This run uses the ASAP7 PDK with modified .lib files. The gates' delay, capacitance and power values were changed, so the results differ from those of the original ASAP7. The other PDK files (.lef, .gds, wire RC) are unchanged.

File: src/rtl/mux2to1_sel.sv
// Two-input selector with a purely combinational data path, a registered
// output tap and saturating sel-usage counters for debug visibility.
module mux2to1_sel #(
  parameter int WIDTH = 1,
  parameter int CNT_W = 16
) (
  input  logic             clk,
  input  logic             rst_n,
  input  logic [WIDTH-1:0] a,
  input  logic [WIDTH-1:0] b,
  input  logic             sel,
  input  logic             clr,
  output logic [WIDTH-1:0] out,
  output logic [WIDTH-1:0] out_q,
  output logic [CNT_W-1:0] sel_toggles,
  output logic [CNT_W-1:0] b_cycles
);

  localparam logic [WIDTH-1:0] DATA_ZERO = {WIDTH{1'b0}};
  localparam logic [CNT_W-1:0] CNT_ZERO  = {CNT_W{1'b0}};
  localparam logic [CNT_W-1:0] CNT_MAX   = {CNT_W{1'b1}};
  localparam logic [CNT_W-1:0] CNT_ONE   = CNT_W'(1'b1);

  // Clear wins over increment; the count parks at all-ones instead of wrapping.
  function automatic logic [CNT_W-1:0] sat_next(
    input logic [CNT_W-1:0] cnt,
    input logic             inc,
    input logic             clear
  );
    logic [CNT_W-1:0] res;
    res = cnt;
    if (clear) begin
      res = CNT_ZERO;
    end else if (inc && (cnt != CNT_MAX)) begin
      res = cnt + CNT_ONE;
    end else begin
      res = cnt;
    end
    return res;
  endfunction

  logic             sel_r;
  logic [WIDTH-1:0] out_q_r;
  logic [CNT_W-1:0] sel_toggles_r;
  logic [CNT_W-1:0] b_cycles_r;
  logic             toggle_s;
  logic [CNT_W-1:0] sel_toggles_nxt_s;
  logic [CNT_W-1:0] b_cycles_nxt_s;

  // Data path: no clock, reset or clear involvement, X passes straight through.
  assign out = sel ? b : a;

  // Next-state values for the monitor counters.
  always_comb begin
    toggle_s          = 1'b0;
    sel_toggles_nxt_s = sel_toggles_r;
    b_cycles_nxt_s    = b_cycles_r;
    toggle_s          = sel ^ sel_r;
    sel_toggles_nxt_s = sat_next(sel_toggles_r, toggle_s, clr);
    b_cycles_nxt_s    = sat_next(b_cycles_r, sel, clr);
  end

  // Monitor state: registered tap, previous select and the two counters.
  always_ff @(posedge clk or negedge rst_n) begin
    if (!rst_n) begin
      sel_r         <= 1'b0;
      out_q_r       <= DATA_ZERO;
      sel_toggles_r <= CNT_ZERO;
      b_cycles_r    <= CNT_ZERO;
    end else begin
      // sel_r keeps tracking through a clear so the next toggle is still seen
      sel_r         <= sel;
      out_q_r       <= out;
      sel_toggles_r <= sel_toggles_nxt_s;
      b_cycles_r    <= b_cycles_nxt_s;
    end
  end

  assign out_q       = out_q_r;
  assign sel_toggles = sel_toggles_r;
  assign b_cycles    = b_cycles_r;

endmodule

File: config.mk
export PLATFORM = asap7
export DESIGN_NAME = mux2to1_sel
export DESIGN_NICKNAME = d
export VERILOG_FILES = /design/src/rtl/mux2to1_sel.sv
export SDC_FILE = /design/constraint.sdc
export NUM_CORES = 1
export LEC_CHECK = 0
export BUFFER_PORTS_ARGS = -buffer_cell BUFx2_ASAP7_75t_R
export CAP_MARGIN = 0
export CORE_MARGIN = 1
export CORE_UTILIZATION = 40
export CORNER = WC
export CTS_CLUSTER_DIAMETER = 25
export DETAILED_ROUTE_END_ITERATION = 10
export REMOVE_ABC_BUFFERS = 1
export SLEW_MARGIN = 20
export SYNTH_ARGS = -nofsm -noshare
export SYNTH_HDL_FRONTEND = slang
export SYNTH_SLANG_ARGS = --single-unit
export TNS_END_PERCENT = 1
export WC_NLDM_LIB_FILES = /design/modified/asap7sc7p5t_AO_RVT_SS_nldm_211120.lib /design/modified/asap7sc7p5t_INVBUF_RVT_SS_nldm_220122.lib /design/modified/asap7sc7p5t_OA_RVT_SS_nldm_211120.lib /design/modified/asap7sc7p5t_SIMPLE_RVT_SS_nldm_211120.lib /design/modified/asap7sc7p5t_SEQ_RVT_SS_nldm_220123.lib
File: constraint.sdc
# times in ps, capacitances in fF
create_clock -name clk -period 580 [get_ports clk]
set_input_delay 0 -clock clk [delete_from_list [all_inputs] [get_ports clk]]
set_output_delay 0 -clock clk [all_outputs]
set_load 0.5 [all_outputs]
File: asap7_excerpts/config.mk
# Some lines of asap7/config.mk
# The design's config.mk overrides what is set with ?=.
export DONT_USE_CELLS          = *x1p*_ASAP7* *xp*_ASAP7*
export DONT_USE_CELLS          += SDF* ICG*
export IO_PLACER_H             ?= M4
export IO_PLACER_V             ?= M5
export PLACE_DENSITY ?= 0.60
export MIN_ROUTING_LAYER       ?= M2
export MIN_CLK_ROUTING_LAYER   ?= M4
export MAX_ROUTING_LAYER       ?= M7
File: asap7_excerpts/tech.lef
# Some lines of asap7/lef/asap7_tech_1x_201209.lef
LAYER M2
  TYPE ROUTING ;
  DIRECTION HORIZONTAL ;
  WIDTH 0.018 ;
  PITCH 0.045 0.036 ;
END M2
LAYER M3
  TYPE ROUTING ;
  DIRECTION VERTICAL ;
  PITCH 0.036 ;
  WIDTH 0.018 ;
END M3
LAYER M4
  TYPE ROUTING ;
  DIRECTION HORIZONTAL ;
  PITCH 0.048 ;
  WIDTH 0.024 ;
END M4
LAYER M5
  TYPE ROUTING ;
  DIRECTION VERTICAL ;
  PITCH 0.048 ;
  WIDTH 0.024 ;
END M5
LAYER M6
  TYPE ROUTING ;
  DIRECTION HORIZONTAL ;
  PITCH 0.064 ;
  WIDTH 0.032 ;
END M6
LAYER M7
  TYPE ROUTING ;
  DIRECTION VERTICAL ;
  PITCH 0.064 ;
  WIDTH 0.032 ;
  TYPE ROUTING ;
  DIRECTION VERTICAL ;
END M7
# Some lines of asap7/lef/asap7sc7p5t_28_R_1x_220121a.lef
SITE asap7sc7p5t
  CLASS CORE ;
  SIZE 0.054 BY 0.270 ;
END asap7sc7p5t
File: asap7_excerpts/setRC.tcl
# Some lines of asap7/setRC.tcl
# Resistance in kohm and capacitance in fF, per um of wire. Final timing uses extracted values instead.
set_layer_rc -layer M2 -resistance 4.62311E-02 -capacitance 1.84542E-01
set_layer_rc -layer M3 -resistance 3.63251E-02 -capacitance 1.53955E-01
set_layer_rc -layer M4 -resistance 2.03083E-02 -capacitance 1.89434E-01
set_layer_rc -layer M5 -resistance 1.93005E-02 -capacitance 1.71593E-01
set_layer_rc -layer M6 -resistance 1.18619E-02 -capacitance 1.76146E-01
set_layer_rc -layer M7 -resistance 1.25311E-02 -capacitance 1.47030E-01
set_wire_rc -signal -resistance 3.23151E-02 -capacitance 1.73323E-01
set_wire_rc -clock -resistance 5.13971E-02 -capacitance 1.44549E-01
File: asap7_excerpts/modified/cells.lib
/* modified .lib: these are not the original PDK's values */
/* An excerpt, not the whole library; the values are the modified ones that the flow read. Cells:
   for some kinds of gate, the type with the most instances after synthesis (run 1). Some cells of
   the worst setup path after synthesis (run 1) are included. Delay tables are given for some arcs
   of that path, cut to the rows and columns near its slews and loads. The other tables are samples,
   cut to their first index points. Units and nominal conditions, the same in each file, are given
   once. Everything else is left out. */
/* /design/modified/asap7sc7p5t_AO_RVT_SS_nldm_211120.lib (modified) */
library (asap7sc7p5t_AO_RVT_SS_nldm_211120) {
  delay_model : table_lookup;
  capacitive_load_unit (1,ff);
  leakage_power_unit : "1pW";
  time_unit : "1ps";
  voltage_unit : "1V";
  nom_voltage : 0.63;
  lu_table_template (delay_template_7x7_x1) {
    variable_1 : input_net_transition;
    variable_2 : total_output_net_capacitance;
  }
  cell (AO21x1_ASAP7_75t_R) {
    area : 0.08748;
    leakage_power () {
      value : 3590.03;
    }
    pin (Y) {
      direction : output;
      function : "(A1 * A2) + (B)";
      max_capacitance : 46.08;
      timing () {
        related_pin : "A1";
        timing_sense : positive_unate;
        timing_type : combinational;
        cell_rise (delay_template_7x7_x1) {
          index_1 ("5, 10");
          index_2 ("0.72, 1.44, 2.88");
          values ( \
            "17.9072, 21.7177, 28.7382", \
            "18.8236, 22.6364, 29.6558" \
          );
        }
      }
    }
    pin (A1) {
      direction : input;
      capacitance : 0.720308;
    }
    pin (A2) {
      direction : input;
      capacitance : 0.739553;
    }
    pin (B) {
      direction : input;
      capacitance : 0.740797;
    }
  }
}
/* /design/modified/asap7sc7p5t_INVBUF_RVT_SS_nldm_220122.lib (modified) */
library (asap7sc7p5t_INVBUF_RVT_SS_nldm_211120) {
  lu_table_template (delay_template_7x7_x1) {
    variable_1 : input_net_transition;
    variable_2 : total_output_net_capacitance;
  }
  power_lut_template (power_template_7x7_x1) {
    variable_1 : input_transition_time;
    variable_2 : total_output_net_capacitance;
  }
  cell (BUFx6f_ASAP7_75t_R) {
    area : 0.1458;
    leakage_power () {
      value : 10919.4;
    }
    pin (Y) {
      direction : output;
      function : "A";
      max_capacitance : 184.32;
      timing () {
        related_pin : "A";
        timing_sense : positive_unate;
        timing_type : combinational;
        cell_fall (delay_template_7x7_x1) {
          index_1 ("10, 20, 40");
          index_2 ("5.76, 11.52, 23.04");
          values ( \
            "23.7738, 28.4082, 36.7122", \
            "26.7198, 31.4056, 39.7016", \
            "32.4498, 37.1111, 45.3775" \
          );
        }
      }
    }
    pin (A) {
      direction : input;
      capacitance : 1.39905;
    }
  }
  cell (INVx1_ASAP7_75t_R) {
    area : 0.04374;
    leakage_power () {
      value : 1230.45;
    }
    pin (Y) {
      direction : output;
      function : "!A";
      max_capacitance : 46.08;
      timing () {
        related_pin : "A";
        timing_sense : negative_unate;
        timing_type : combinational;
        cell_rise (delay_template_7x7_x1) {
          index_1 ("5, 10, 20");
          index_2 ("0.72, 1.44");
          values ( \
            "9.24051, 13.5997", \
            "10.8861, 15.2753", \
            "14.1453, 18.6268" \
          );
        }
      }
      internal_power () {
        related_pin : "A";
        rise_power (power_template_7x7_x1) {
          index_1 ("5, 10, 20");
          index_2 ("0.72, 1.44");
          values ( \
            "0.14957, 0.151879", \
            "0.145295, 0.148586", \
            "0.140395, 0.142671" \
          );
        }
      }
    }
    pin (A) {
      direction : input;
      capacitance : 0.763971;
    }
  }
}
/* /design/modified/asap7sc7p5t_OA_RVT_SS_nldm_211120.lib (modified) */
library (asap7sc7p5t_OA_RVT_SS_nldm_211120) {
  lu_table_template (delay_template_7x7_x1) {
    variable_1 : input_net_transition;
    variable_2 : total_output_net_capacitance;
  }
  cell (OAI21x1_ASAP7_75t_R) {
    area : 0.11664;
    leakage_power () {
      value : 2921.09;
    }
    pin (Y) {
      direction : output;
      function : "(!A1 * !A2) + (!B)";
      max_capacitance : 46.08;
      timing () {
        related_pin : "A1";
        timing_sense : negative_unate;
        timing_type : combinational;
        cell_rise (delay_template_7x7_x1) {
          index_1 ("5, 10");
          index_2 ("0.72, 1.44, 2.88");
          values ( \
            "9.3695, 12.2687, 17.9782", \
            "10.2442, 13.1297, 18.8802" \
          );
        }
      }
    }
    pin (A1) {
      direction : input;
      capacitance : 1.37784;
    }
    pin (A2) {
      direction : input;
      capacitance : 1.17165;
    }
    pin (B) {
      direction : input;
      capacitance : 1.56453;
    }
  }
}
/* /design/modified/asap7sc7p5t_SIMPLE_RVT_SS_nldm_211120.lib (modified) */
library (asap7sc7p5t_SIMPLE_RVT_SS_nldm_211120) {
  lu_table_template (delay_template_7x7_x1) {
    variable_1 : input_net_transition;
    variable_2 : total_output_net_capacitance;
  }
  power_lut_template (power_template_7x7_x1) {
    variable_1 : input_transition_time;
    variable_2 : total_output_net_capacitance;
  }
  cell (AND2x2_ASAP7_75t_R) {
    area : 0.08748;
    leakage_power () {
      value : 5420.3;
    }
    pin (Y) {
      direction : output;
      function : "(A * B)";
      max_capacitance : 92.16;
    }
    pin (A) {
      direction : input;
      capacitance : 0.50567;
    }
    pin (B) {
      direction : input;
      capacitance : 0.554138;
    }
  }
  cell (AND3x2_ASAP7_75t_R) {
    area : 0.10206;
    pin (Y) {
      direction : output;
      function : "(A * B * C)";
      max_capacitance : 92.16;
      timing () {
        related_pin : "B";
        timing_sense : positive_unate;
        timing_type : combinational;
        cell_rise (delay_template_7x7_x1) {
          index_1 ("10, 20");
          index_2 ("1.44, 2.88");
          values ( \
            "26.3961, 30.5777", \
            "27.9142, 32.0968" \
          );
        }
      }
    }
    pin (A) {
      direction : input;
      capacitance : 0.619317;
    }
    pin (B) {
      direction : input;
      capacitance : 0.575715;
    }
    pin (C) {
      direction : input;
      capacitance : 0.612711;
    }
  }
  cell (NAND2x1_ASAP7_75t_R) {
    area : 0.08748;
    leakage_power () {
      value : 2600.74;
    }
    pin (Y) {
      direction : output;
      function : "(!A) + (!B)";
      max_capacitance : 46.08;
    }
    pin (A) {
      direction : input;
      capacitance : 1.18387;
    }
    pin (B) {
      direction : input;
      capacitance : 1.18329;
    }
  }
  cell (NAND3x2_ASAP7_75t_R) {
    area : 0.2916;
    pin (Y) {
      direction : output;
      function : "(!A) + (!B) + (!C)";
      max_capacitance : 92.16;
      timing () {
        related_pin : "B";
        timing_sense : negative_unate;
        timing_type : combinational;
        cell_rise (delay_template_7x7_x1) {
          index_1 ("20, 40, 80");
          index_2 ("1.44, 2.88, 5.76");
          values ( \
            "23.5942, 28.6638, 38.504", \
            "30.9153, 36.133, 45.6959", \
            "41.5976, 48.8058, 60.804" \
          );
        }
      }
    }
    pin (A) {
      direction : input;
      capacitance : 3.15807;
    }
    pin (B) {
      direction : input;
      capacitance : 3.08387;
    }
    pin (C) {
      direction : input;
      capacitance : 2.82403;
    }
  }
  cell (NOR3x1_ASAP7_75t_R) {
    area : 0.16038;
    leakage_power () {
      value : 2651.15;
    }
    pin (Y) {
      direction : output;
      function : "(!A * !B * !C)";
      max_capacitance : 46.08;
      timing () {
        related_pin : "A";
        timing_sense : negative_unate;
        timing_type : combinational;
        cell_rise (delay_template_7x7_x1) {
          index_1 ("5, 10, 20");
          index_2 ("0.72, 1.44");
          values ( \
            "9.58845, 12.911", \
            "10.3238, 13.6824", \
            "12.1182, 15.3836" \
          );
        }
      }
    }
    pin (A) {
      direction : input;
      capacitance : 1.17482;
    }
    pin (B) {
      direction : input;
      capacitance : 1.13881;
    }
    pin (C) {
      direction : input;
      capacitance : 1.09595;
    }
  }
  cell (OR3x1_ASAP7_75t_R) {
    area : 0.08748;
    leakage_power () {
      value : 2944.26;
    }
    pin (Y) {
      direction : output;
      function : "(A) + (B) + (C)";
      max_capacitance : 46.08;
    }
    pin (A) {
      direction : input;
      capacitance : 0.691966;
    }
    pin (B) {
      direction : input;
      capacitance : 0.643738;
    }
    pin (C) {
      direction : input;
      capacitance : 0.644394;
    }
  }
  cell (OR5x2_ASAP7_75t_R) {
    area : 0.13122;
    pin (Y) {
      direction : output;
      function : "(A) + (B) + (C) + (D) + (E)";
      max_capacitance : 92.16;
      timing () {
        related_pin : "D";
        timing_sense : positive_unate;
        timing_type : combinational;
        cell_fall (delay_template_7x7_x1) {
          index_1 ("10, 20, 40, 80");
          index_2 ("5.76, 11.52");
          values ( \
            "107.386, 127.276", \
            "109.426, 129.215", \
            "112.712, 132.496", \
            "118.489, 138.252" \
          );
        }
      }
    }
    pin (A) {
      direction : input;
      capacitance : 0.607796;
    }
    pin (B) {
      direction : input;
      capacitance : 0.544412;
    }
    pin (C) {
      direction : input;
      capacitance : 0.54233;
    }
    pin (D) {
      direction : input;
      capacitance : 0.545284;
    }
    pin (E) {
      direction : input;
      capacitance : 0.592856;
    }
  }
  cell (TIEHIx1_ASAP7_75t_R) {
    area : 0.04374;
    leakage_power () {
      value : 1.55736;
    }
    pin (H) {
      direction : output;
      function : "1";
    }
  }
  cell (XNOR2x2_ASAP7_75t_R) {
    area : 0.16038;
    leakage_power () {
      value : 6527.12;
    }
    pin (Y) {
      direction : output;
      function : "(A * B) + (!A * !B)";
      max_capacitance : 92.16;
      timing () {
        related_pin : "A";
        timing_sense : positive_unate;
        timing_type : combinational;
        when : "B";
        cell_rise (delay_template_7x7_x1) {
          index_1 ("5, 10, 20");
          index_2 ("1.44, 2.88");
          values ( \
            "31.5814, 37.4097", \
            "32.892, 38.7224", \
            "35.4752, 41.2949" \
          );
        }
      }
      internal_power () {
        related_pin : "B";
        when : "!A";
        rise_power (power_template_7x7_x1) {
          index_1 ("5, 10");
          index_2 ("1.44, 2.88");
          values ( \
            "0.493405, 0.500444", \
            "0.48889, 0.495781" \
          );
        }
      }
    }
    pin (A) {
      direction : input;
      capacitance : 1.01948;
    }
    pin (B) {
      direction : input;
      capacitance : 0.970434;
    }
  }
}
/* /design/modified/asap7sc7p5t_SEQ_RVT_SS_nldm_220123.lib (modified) */
library (asap7sc7p5t_SEQ_RVT_SS_nldm_220123) {
  lu_table_template (delay_template_7x7) {
    variable_1 : input_net_transition;
    variable_2 : total_output_net_capacitance;
  }
  power_lut_template (passive_power_template_7x1) {
    variable_1 : input_transition_time;
  }
  cell (DFFASRHQNx1_ASAP7_75t_R) {
    area : 0.37908;
    leakage_power () {
      value : 6687.33;
    }
    pin (QN) {
      direction : output;
      function : "IQN";
      max_capacitance : 46.08;
      timing () {
        related_pin : "CLK";
        timing_sense : non_unate;
        timing_type : rising_edge;
        cell_fall (delay_template_7x7) {
          index_1 ("5, 10");
          index_2 ("0.72, 1.44");
          values ( \
            "53.0279, 59.2009", \
            "54.2371, 60.4241" \
          );
        }
      }
    }
    pin (CLK) {
      direction : input;
      capacitance : 0.616254;
      internal_power () {
        when : "(!D * !RESETN * !SETN * !QN)";
        rise_power (passive_power_template_7x1) {
          index_1 ("5, 10, 20");
          values ( \
            "0.280194, 0.278119, 0.274832" \
          );
        }
      }
    }
    pin (D) {
      direction : input;
      capacitance : 0.749492;
    }
    pin (RESETN) {
      direction : input;
      capacitance : 0.999715;
    }
    pin (SETN) {
      direction : input;
      capacitance : 1.4575;
    }
    ff (IQN,IQNN) {
      clear : "!SETN";
      clocked_on : "CLK";
      next_state : "!D";
      preset : "!RESETN";
    }
  }
}
(results with the modified .lib)
# The excerpt's cells in the synthesized netlist (run 1)
[synth_cell_usage]
columns = ["cell", "n", "area_um2"]
rows = [
  ["INVx1", 36, 1.575],
  ["DFFASRHQNx1", 34, 12.889],
  ["OR3x1", 12, 1.050],
  ["AND2x2", 11, 0.962],
  ["XNOR2x2", 10, 1.604],
  ["OAI21x1", 8, 0.933],
  ["NAND2x1", 7, 0.612],
  ["NOR3x1", 5, 0.802],
  ["AO21x1", 5, 0.437],
  ["BUFx6f", 3, 0.437],
  ["AND3x2", 3, 0.306],
  ["NAND3x2", 1, 0.292],
  ["OR5x2", 1, 0.131],
  ["TIEHIx1", 1, 0.044],
  ["types not in the excerpt (17)", 51, 5.424],
  ["all cells", 188, 27.498],
]

# Slew, load and delay along the worst setup path after synthesis (run 1)
# No wires, ideal clock.
[synth_launch]
kind = "register to register"
launch_clk_at_ps = 0.0
[synth_path_arcs]
columns = ["cell", "pins", "edges", "in_slew_ps", "output_load_fF", "arc_delay_ps"]
rows = [
  ["DFFASRHQNx1", "CLK->QN", "rise->fall", 0.0, 1.40, 57.6],
  ["BUFx6f", "A->Y", "fall->fall", 29.2, 6.96, 30.3],
  ["OR4x1", "B->Y", "fall->fall", 16.0, 2.23, 67.4],
  ["OR5x2", "D->Y", "fall->fall", 38.0, 7.72, 119.1],
  ["NAND3x2", "B->Y", "fall->rise", 66.3, 5.41, 54.3],
  ["OR3x2", "C->Y", "rise->rise", 64.0, 1.74, 42.8],
  ["AND3x2", "B->Y", "rise->rise", 19.6, 0.75, 25.9],
]
[synth_capture]
arrival_ps = 397.4
required_time_ps = 557.9
slack_ps = 160.5

(results with the modified .lib)
==> results of run 1 <==
==> worst register-to-register path: cells and delay by family (launching register included) <==
kind	cells	stage delay, ps
AND/OR/NAND/NOR	4	347
flip-flops	1	77
buffers and inverters	1	24
AO/OA/AOI/OAI	1	12
==> through the flow <==
stage | power (uW) | std cells | hold WS, ps | util, %
detailed placement | 59.7 | 318 | 12.1 | 50.0
global route | 100 | 339 | 0.130 | 52.2
finish | 97.5 | 339 | 1.76 | 52.2
CTS | 97.8 | 339 | 0.761 | 52.2
global placement | 58.7 | 316 | 18.9 | 49.3
floorplan | 53.4 | 216 | -18.6 | -
==> layer usage <==
layer	track usage (%)	part of all wire, %	vias up
M1	-	-	773
M2	13.0	38	1136
M6	0	0	0
M7	0	0	-
M4	2.47	7.8	25
M3	12.2	51	104
M5	1.99	2.9	0
==> area by class of cell <==
type | instances | area [sq um]
Timing Repair Buffer | 56 | 4.34
Sequential cell | 34 | 12.9
Multi-Input combinational cell | 111 | 12.3
Tap cell | 60 | 1.75
Clock buffer | 5 | 0.365
Clock inverter | 2 | 0.146
Fill cell | 383 | 32.0
Tie cell | 34 | 1.49
Inverter | 37 | 1.63
==> power by group through the flow <==
stage | logic, uW | registers (uW) | clock network (uW)
after CTS | 17.0 | 43.3 | 37.5
after floorplan | 8.82 | 44.6 | 0
after detailed placement | 15.0 | 44.7 | 0
after global routing | 17.6 | 43.4 | 39.5
after global placement | 14.0 | 44.7 | 0
final | 16.9 | 43.3 | 37.3
==> logic make-up (layout without fill, tap and decap cells) <==
logic type	Yosys count	count (layout)	synth area share, %
AOI/OAI and AO/OA	24	24	10.2
xor gates and xnor gates	11	11	6.42
buffers and inverters	42	100	8.06
DFF	34	34	46.9
other	1	34	0.159
and+or+nand+nor	76	76	28.3
==> timing repair <==
item,CTS,global route
hold buffers,14,0
setup buffers,0,0
endpoints found under the hold margin,27,0
==> worst paths after layout <==
kind | startpoint | end | slack [ps]
max in group asynchronous | rst_n | b_cycles[1] | 459
worst max register to register | sel_toggles[2] | sel_toggles[15] | 117
min in group asynchronous | rst_n | sel_toggles[11] | 6
worst min register to register | b_cycles[15] | b_cycles[15] | 63
worst min-delay path | clr | b_cycles[15] | 2
worst max-delay path | sel_toggles[2] | sel_toggles[15] | 117
==> state kept, by name, summed over array words and instances (netlist names) <==
register	cells
b_cycles	16
out_q	1
sel_r	1
sel_toggles	16
==> placed cells by master (no fill, tap or decap), types with 4 or more instances in the layout <==
cell	n
DFFASRHQNx1	34
OA211x2	4
OR3x1	12
XNOR2x2	10
INVx1	36
OR5x1	4
OR4x1	9
TIEHIx1	34
BUFx2	59
OAI21x1	8
AND3x1	10
AO21x1	5
AND2x2	11
NAND2x1	7
NOR3x1	5
OR2x2	4
==> impl_metrics.py, run 1 <==
metrics = {
    "status": {
        "status": "finished clean",
    },
    "power": {
        "irDropWorstVdd_v": 0.000850,
        "power_density_nw_per_um2": 2790,
        "power.share.switching_pct": 33.3,
        "clock_power_share_pct": 38.3,
        "p_comb_share_pct": 17.3,
        "power.internal_uw": 64.3,
        "power.switching_uw": 32.5,
        "power_frac_seq_pct": 44.4,
        "power_leakage_uw": 0.753,
    },
    "die": {
        "core_sq_um": 66.9,
        "die_x_um": 10.3,
        "die_y_um": 10.3,
        "die_area_sq_um": 106,
        "initial_utilization_pct": 41.1,
        "io-pin-count": 40,
        "rows": 30,
    },
    "layout": {
        "n_antenna_cell": 0,
        "drive_gt1_share_pct": 38.0,
        "final_area_sq_um": 35.0,
        "areaGrowthSynthToFinish_pct": 27.1,
        "nNetsFinal": 285,
    },
    "detailed_routing": {
        "wl_per_cell_um": 1.51,
        "vias": 2038,
        "drt_first_pass_iters": 2,
        "wl_m3_um": 259,
        "drtIter0Drc": 32,
        "detail-route-antenna-nets": 0,
        "drc": 0,
        "wl_um": 511,
        "viasPerCell": 6.01,
        "drt-m2-wl_um": 194,
        "wl_m4_um": 40,
    },
    "clock_network": {
        "cts_tree": "done",
        "root_buffer": "BUFx2",
        "clk_latency_ps": 70,
        "cts_resized": 0,
        "cts_buffer_depth": 2,
        "cts.reportedPaths.clkPinSlew_ps": 54,
        "h-tree-depth": 2,
        "cts-buffers-inserted": 5,
        "clkSinkCount": 34,
    },
    "sta": {
        "grt_setup_unrepaired": "no",
        "setup_viol": 0,
        "fmax_mhz": 2160,
        "max_slew_margin_pct": 58.8,
        "drv_slew": 0,
        "period_share_pct": 79.8,
        "fin_skew_ps": 8.29,
        "timing.setup.tns_ps": 0,
        "worst_slack_ps": 117,
        "min_period_ps": 463,
        "worst_pin_slew_ps": 132,
        "hold_violations": 0,
    },
    "logic_synthesis": {
        "synthArstFlopShare_pct": 100,
        "synth_top_area_share_pct": 46.9,
        "ys_seq_elements": 34,
        "synth_cell_types": 31,
        "avgSynthCellArea_sq_um": 0.146,
        "synth_top_flop_cell": "DFFASRHQNx1",
        "synth_area_sq_um": 27.5,
        "synthTopCellsByArea": "DFFASRHQNx1 (47%), XNOR2x2 (5.8%), INVx1 (5.7%)",
        "synth_most_common_cell": "INVx1",
        "ys_seq_area_share_pct": 46.9,
        "yosys.area.top_type": "DFFASRHQNx1",
        "synth_common_cells": "INVx1 (36), DFFASRHQNx1 (34), OR3x1 (12)",
        "ys_warn_count": 1,
        "netlist_instances": 188,
    },
    "worst_setup_path": {
        "cp_num_buf_inv": 1,
        "path_cells": "OR4x1 -> OR5x2 -> NAND3x2 -> OR5x1 -> OAI21x1 -> BUFx2",
        "cp_slowest_cell": "OR5x2",
        "slowest_delay_ps": 126,
        "endpoint_kind": "flip-flop",
        "critical_path.top_delay_family": "simple AND/OR/NAND/NOR gates",
        "r2r_cells": 6,
        "worst_ep_arrival_time_ps": 529,
        "critical_path_class": "reg2reg",
        "cp.required_ps": 646,
        "crit_path_max_fanout": 8,
        "startpoint_type": "flip-flop",
        "cp_num_cells": 6,
    },
    "global_route": {
        "grt_max_degree": 18,
        "grt.total_usage_pct": 6.06,
        "overflow": 0,
        "grt_pass1_wl_um": 837,
        "grt_pass1_vias": 1873,
    },
    "place": {
        "gp_congestion": 0.524,
        "dpl_cell_area_sq_um": 33.4,
        "port_buffers": 39,
        "post-place-ws_ps": 133,
        "hpwl_um": 385,
    },
    "min_path": {
        "hold_depth": 4,
        "hold_class": "in2reg",
    },
    "run": {
        "maxCapViolCount": 0,
    },
}
No activity file was read; power rests on OpenSTA's default activity.
==> run 2: changes to the inputs <==
==> constraint.sdc (replaced) <==
# times in ps, capacitances in fF
create_clock -name clk -period 435 [get_ports clk]
set_input_delay 0 -clock clk [delete_from_list [all_inputs] [get_ports clk]]
set_output_delay 0 -clock clk [all_outputs]
set_load 0.5 [all_outputs]
(results with the modified .lib)
==> impl_metrics.py, run 2 (same netlist as run 1, synthesis figures left out) <==
metrics = {
    "sta": {
        "max_slew_margin_pct": 40.0,
        "min_period_ps": 409,
        "timing.setup.tns_ps": 0,
        "period_share_pct": 93.9,
        "fmax_mhz": 2450,
        "hold_violations": 0,
        "drv_slew": 0,
        "fin_skew_ps": 7.68,
        "worst_pin_slew_ps": 192,
        "grt_setup_unrepaired": "no",
        "worst_slack_ps": 26.5,
        "setup_viol": 0,
    },
    "detailed_routing": {
        "wl_m3_um": 278,
        "detail-route-antenna-nets": 0,
        "wl_per_cell_um": 1.55,
        "viasPerCell": 5.85,
        "vias": 2071,
        "drc": 0,
        "wl_um": 550,
        "drtIter0Drc": 38,
        "drt_first_pass_iters": 2,
        "wl_m4_um": 43,
        "drt-m2-wl_um": 206,
    },
    "worst_setup_path": {
        "cp_slowest_cell": "OR5x1",
        "reg2reg_slack_ps": 26,
        "r2r_cells": 6,
        "worst_ep_arrival_time_ps": 458,
        "crit_path_max_fanout": 4,
        "cp.required_ps": 485,
        "path_cells": "OR4x1 -> OR5x1 -> BUFx2 -> OR3x1 -> NAND2x1 -> AND3x1",
        "critical_path.top_delay_family": "simple AND/OR/NAND/NOR gates",
        "r2r-start": "b_cycles[2]",
        "endpoint_kind": "flip-flop",
        "critical_path_class": "reg2reg",
        "startpoint_type": "flip-flop",
        "cp_num_buf_inv": 1,
        "r2r_end": "b_cycles[12]",
        "slowest_delay_ps": 91,
    },
    "min_path": {
        "hold_depth": 4,
        "hold_start": "clr",
        "hold_class": "in2reg",
        "worstHoldEndpoint": "b_cycles[15]",
    },
    "clock_network": {
        "clkSinkCount": 34,
        "cts.reportedPaths.clkPinSlew_ps": 52,
        "root_buffer": "BUFx2",
        "cts-buffers-inserted": 5,
        "cts_resized": 0,
        "cts_tree": "done",
        "h-tree-depth": 2,
        "cts_buffer_depth": 2,
        "clk_latency_ps": 70,
    },
    "global_route": {
        "grt.total_usage_pct": 6.62,
        "grt_pass1_wl_um": 906,
        "grt_max_degree": 26,
        "overflow": 0,
        "grt_pass1_vias": 2007,
    },
    "layout": {
        "n_antenna_cell": 0,
        "drive_gt1_share_pct": 41.2,
        "areaGrowthSynthToFinish_pct": 30.3,
        "final_cell_mix": "BUFx2 (76), INVx1 (36), DFFASRHQNx1 (34), TIEHIx1 (34), OR3x1 (12)",
        "fin_util_pct": 53.6,
        "layout_commonest_cell": "BUFx2",
        "nNetsFinal": 299,
    },
    "power": {
        "power_leakage_uw": 0.784,
        "power_density_nw_per_um2": 3800,
        "irDropWorstVdd_v": 0.00127,
    },
    "status": {
        "status": "finished clean",
    },
    "die": {
        "rows": 30,
        "io-pin-count": 40,
        "die_y_um": 10.3,
        "core_sq_um": 66.9,
        "die_x_um": 10.3,
        "initial_utilization_pct": 41.1,
        "die_area_sq_um": 106,
    },
    "place": {
        "port_buffers": 39,
        "hpwl_um": 405,
        "gp_congestion": 0.552,
        "post-place-ws_ps": 37.3,
    },
    "run": {
        "maxCapViolCount": 0,
    },
}
run 2: worst max-delay path by stage:
stage / startpoint / endpoint / slack (ps) / cells past startpoint
floorplan: sel_toggles[2] / sel_toggles[10] / 3 / 5
global placement: sel_toggles[15] / sel_toggles[12] / 40 / 5
detailed placement: b_cycles[2] / b_cycles[12] / 37 / 6
CTS: sel_toggles[5] / sel_toggles[15] / 28 / 6
global route: sel_toggles[5] / sel_toggles[15] / 16 / 6
finish: b_cycles[2] / b_cycles[12] / 26 / 6
run 2: where the power goes:
| part | total, uW | internal (uW) | leakage [uW] | switching [uW] |
|---|---|---|---|---|
| Clock | 56.7 | 25.6 | 0.0164 | 31.1 |
| Combinational | 22.3 | 10.6 | 0.662 | 11.0 |
| Sequential | 57.3 | 56.2 | 0.106 | 1.03 |
run 2: repair_timing:
item                      in CTS  in global routing
setup buffers                  0                  0
hold endpoints to repair      33                  0
hold buffers                  14                  0
run 2: routing by layer:
| metal | up-vias | GRT usage [%] | part of all wire (%) |
|---|---|---|---|
| M1 | 802 | - | - |
| M2 | 1143 | 13.5 | 37 |
| M3 | 96 | 13.8 | 51 |
| M4 | 30 | 2.21 | 7.8 |
| M5 | 0 | 2.80 | 4.0 |
| M6 | 0 | 0 | 0 |
| M7 | - | 0 | 0 |
run 2: worst register-to-register path: cells and delay by family, from the launching register on:
family	cells	stage delay (ps)
DFF	1	74
buffers and inverters	1	40
and+or+nand+nor	5	274
run 2: stage by stage:
step	total power (uW)	cells	hold slack [ps]	instance area, sq um
after floorplan	71.0	216	-18.6	28.4
final	136	354	4.25	35.8
after CTS	137	354	2.79	35.8
after global routing	141	354	3.48	35.8
after global placement	79.0	332	19.1	34.2
after detailed placement	79.0	332	19.1	34.2
run 2: layout make-up:
type / count / area (sq um)
Tie cell: 34 / 1.49
Sequential cell: 34 / 12.9
Inverter: 37 / 1.63
Timing Repair Buffer: 70 / 5.10
Tap cell: 60 / 1.75
Clock buffer: 7 / 0.554
Clock inverter: 1 / 0.0729
Multi-Input combinational cell: 111 / 12.3
Fill cell: 394 / 31.1
==> run 3: changes to the inputs <==
--- a/config.mk
+++ b/config.mk
@@ -8,12 +8,13 @@
 export BUFFER_PORTS_ARGS = -buffer_cell BUFx2_ASAP7_75t_R
 export CAP_MARGIN = 0
 export CORE_MARGIN = 1
-export CORE_UTILIZATION = 40
+export CORE_UTILIZATION = 45
 export CORNER = WC
 export CTS_CLUSTER_DIAMETER = 25
 export DETAILED_ROUTE_END_ITERATION = 10
+export PLACE_DENSITY = 0.68
 export REMOVE_ABC_BUFFERS = 1
-export SLEW_MARGIN = 20
+export SLEW_MARGIN = 30
 export SYNTH_ARGS = -nofsm -noshare
 export SYNTH_HDL_FRONTEND = slang
 export SYNTH_SLANG_ARGS = --single-unit
(results with the modified .lib)
==> impl_metrics.py, run 3 (same netlist as run 1, synthesis figures left out) <==
metrics = {
    "worst_setup_path": {
        "critical_path_class": "reg2reg",
        "path_cells": "OR4x1 -> OR5x1 -> OR4x1 -> OR2x2 -> OA211x2",
        "reg2reg_slack_ps": 22,
        "cp.required_ps": 504,
        "worst_ep_arrival_time_ps": 482,
        "crit_path_max_fanout": 5,
        "r2r_end": "b_cycles[14]",
        "endpoint_kind": "flip-flop",
        "r2r-start": "b_cycles[2]",
        "startpoint_type": "flip-flop",
        "slowest_delay_ps": 100,
        "cp_slowest_cell": "OR5x1",
        "r2r_cells": 5,
        "crit_path_frequent_cell": "OR4x1",
    },
    "detailed_routing": {
        "viasPerCell": 5.89,
        "top_layer_used": "M5",
        "detail-route-antenna-nets": 0,
        "drt-m2-wl_um": 216,
        "wl_um": 517,
        "wl_m3_um": 235,
        "drtIter0Drc": 14,
        "vias": 2055,
        "drc": 0,
        "drt_first_pass_iters": 4,
        "wl_per_cell_um": 1.48,
        "wl_m4_um": 40,
    },
    "min_path": {
        "hold_start": "b",
        "hold_class": "in2reg",
        "worstHoldEndpoint": "out_q",
        "hold_depth": 5,
    },
    "sta": {
        "fmax_mhz": 2420,
        "worst_pin_slew_ps": 180,
        "max_slew_margin_pct": 43.9,
        "period_share_pct": 95.1,
        "fin_skew_ps": 9.56,
        "hold_violations": 0,
        "worst_slack_ps": 21.5,
        "min_period_ps": 413,
        "timing.setup.tns_ps": 0,
        "setup_viol": 0,
        "drv_slew": 0,
        "grt_setup_unrepaired": "no",
        "holdWs_ps": 10.1,
    },
    "clock_network": {
        "clk_latency_ps": 73,
        "cts_tree": "done",
        "cts_buffer_depth": 2,
        "root_buffer": "BUFx2",
        "cts-buffers-inserted": 5,
        "postCtsSetupRepairBufs": 0,
        "clkSinkCount": 34,
        "h-tree-depth": 2,
        "cts.reportedPaths.clkPinSlew_ps": 57,
    },
    "status": {
        "status": "finished clean",
    },
    "place": {
        "hpwl_um": 383,
        "post-place-ws_ps": 32.3,
        "port_buffers": 39,
        "gp_congestion": 0.546,
        "dpl_cell_area_sq_um": 33.9,
    },
    "global_route": {
        "grt_pass1_vias": 1882,
        "grt_pass1_wl_um": 857,
        "overflow": 0,
        "grt_max_degree": 35,
        "grt.total_usage_pct": 6.87,
    },
    "layout": {
        "layout_commonest_cell": "BUFx2",
        "ff_latch_area_sq_um": 12.9,
        "areaGrowthSynthToFinish_pct": 29.8,
        "multi_input_area_sq_um": 12.3,
        "final_cell_mix": "BUFx2 (72), INVx1 (36), DFFASRHQNx1 (34), TIEHIx1 (34), OR3x1 (12)",
        "fill_cells": 333,
        "nNetsFinal": 298,
        "n_antenna_cell": 0,
        "final_area_sq_um": 35.7,
        "drive_gt1_share_pct": 41.0,
    },
    "power": {
        "irDropWorstVdd_v": 0.00137,
        "power_density_nw_per_um2": 3860,
        "finalPower_uw": 138,
        "power_leakage_uw": 0.784,
    },
    "die": {
        "die_y_um": 9.82,
        "initial_utilization_pct": 46.8,
        "die_area_sq_um": 96.4,
        "core_sq_um": 58.8,
        "rows": 28,
        "io-pin-count": 40,
        "die_x_um": 9.82,
    },
    "run": {
        "maxCapViolCount": 0,
    },
}
[run 3: changes by cell type in the layout (fill, tap and decap cells not counted)]
cell,before,now
BUFx3,0,2
INVx4,0,1
BUFx2,76,72
[run 3: repair_timing]
action	CTS	global route
gates resized for setup	0	0
hold buffers	13	2
hold endpoints to repair	42	13
[run 3: how the worst max path moves through the flow]
stage | from | endpoint | slack (ps) | cells after the start
floorplan | sel_toggles[2] | sel_toggles[10] | 3 | 5
global placement | b_cycles[2] | b_cycles[14] | 36 | 5
detailed placement | b_cycles[2] | b_cycles[14] | 32 | 5
CTS | b_cycles[2] | b_cycles[14] | 24 | 5
global route | b_cycles[2] | b_cycles[14] | 13 | 5
finish | b_cycles[2] | b_cycles[14] | 22 | 5
[run 3: final cells by class]
type	count	share of cell area [%]
clock buffer	6	1.35
clock inverter	2	0.449
sequential	34	36.1
multi-input combinational	111	34.6
inverter	37	4.58
tie	34	4.17
tap	56	4.58
timing repair buffer	69	14.2
[run 3: per-stage QoR]
stage | cells | utilization (%)
final | 349 | 60.7
after global routing | 349 | 60.7
after CTS | 347 | 60.4
after detailed placement | 326 | 57.7
after global placement | 326 | 57.7
after floorplan | 216 | -
[run 3: worst max-delay path, delay by kind of cell (launching register included)]
family / cells / cell delay (ps)
AO/OA/AOI/OAI: 1 / 30
flip-flops: 1 / 77
AND/OR/NAND/NOR: 4 / 301
[run 3: layer usage]
layer  GRT usage, %  vias up
M3             12.0      118
M7                0        -
M4             2.25       29
M5             3.17        0
M2             16.5     1108
M6                0        0
M1                -      800
[run 3: report_power, final]
group / switching, uW / internal [uW]
registers: 1.01 / 56.2
clock network: 33.9 / 24.2
logic: 10.9 / 10.6
total: 45.9 / 91.0
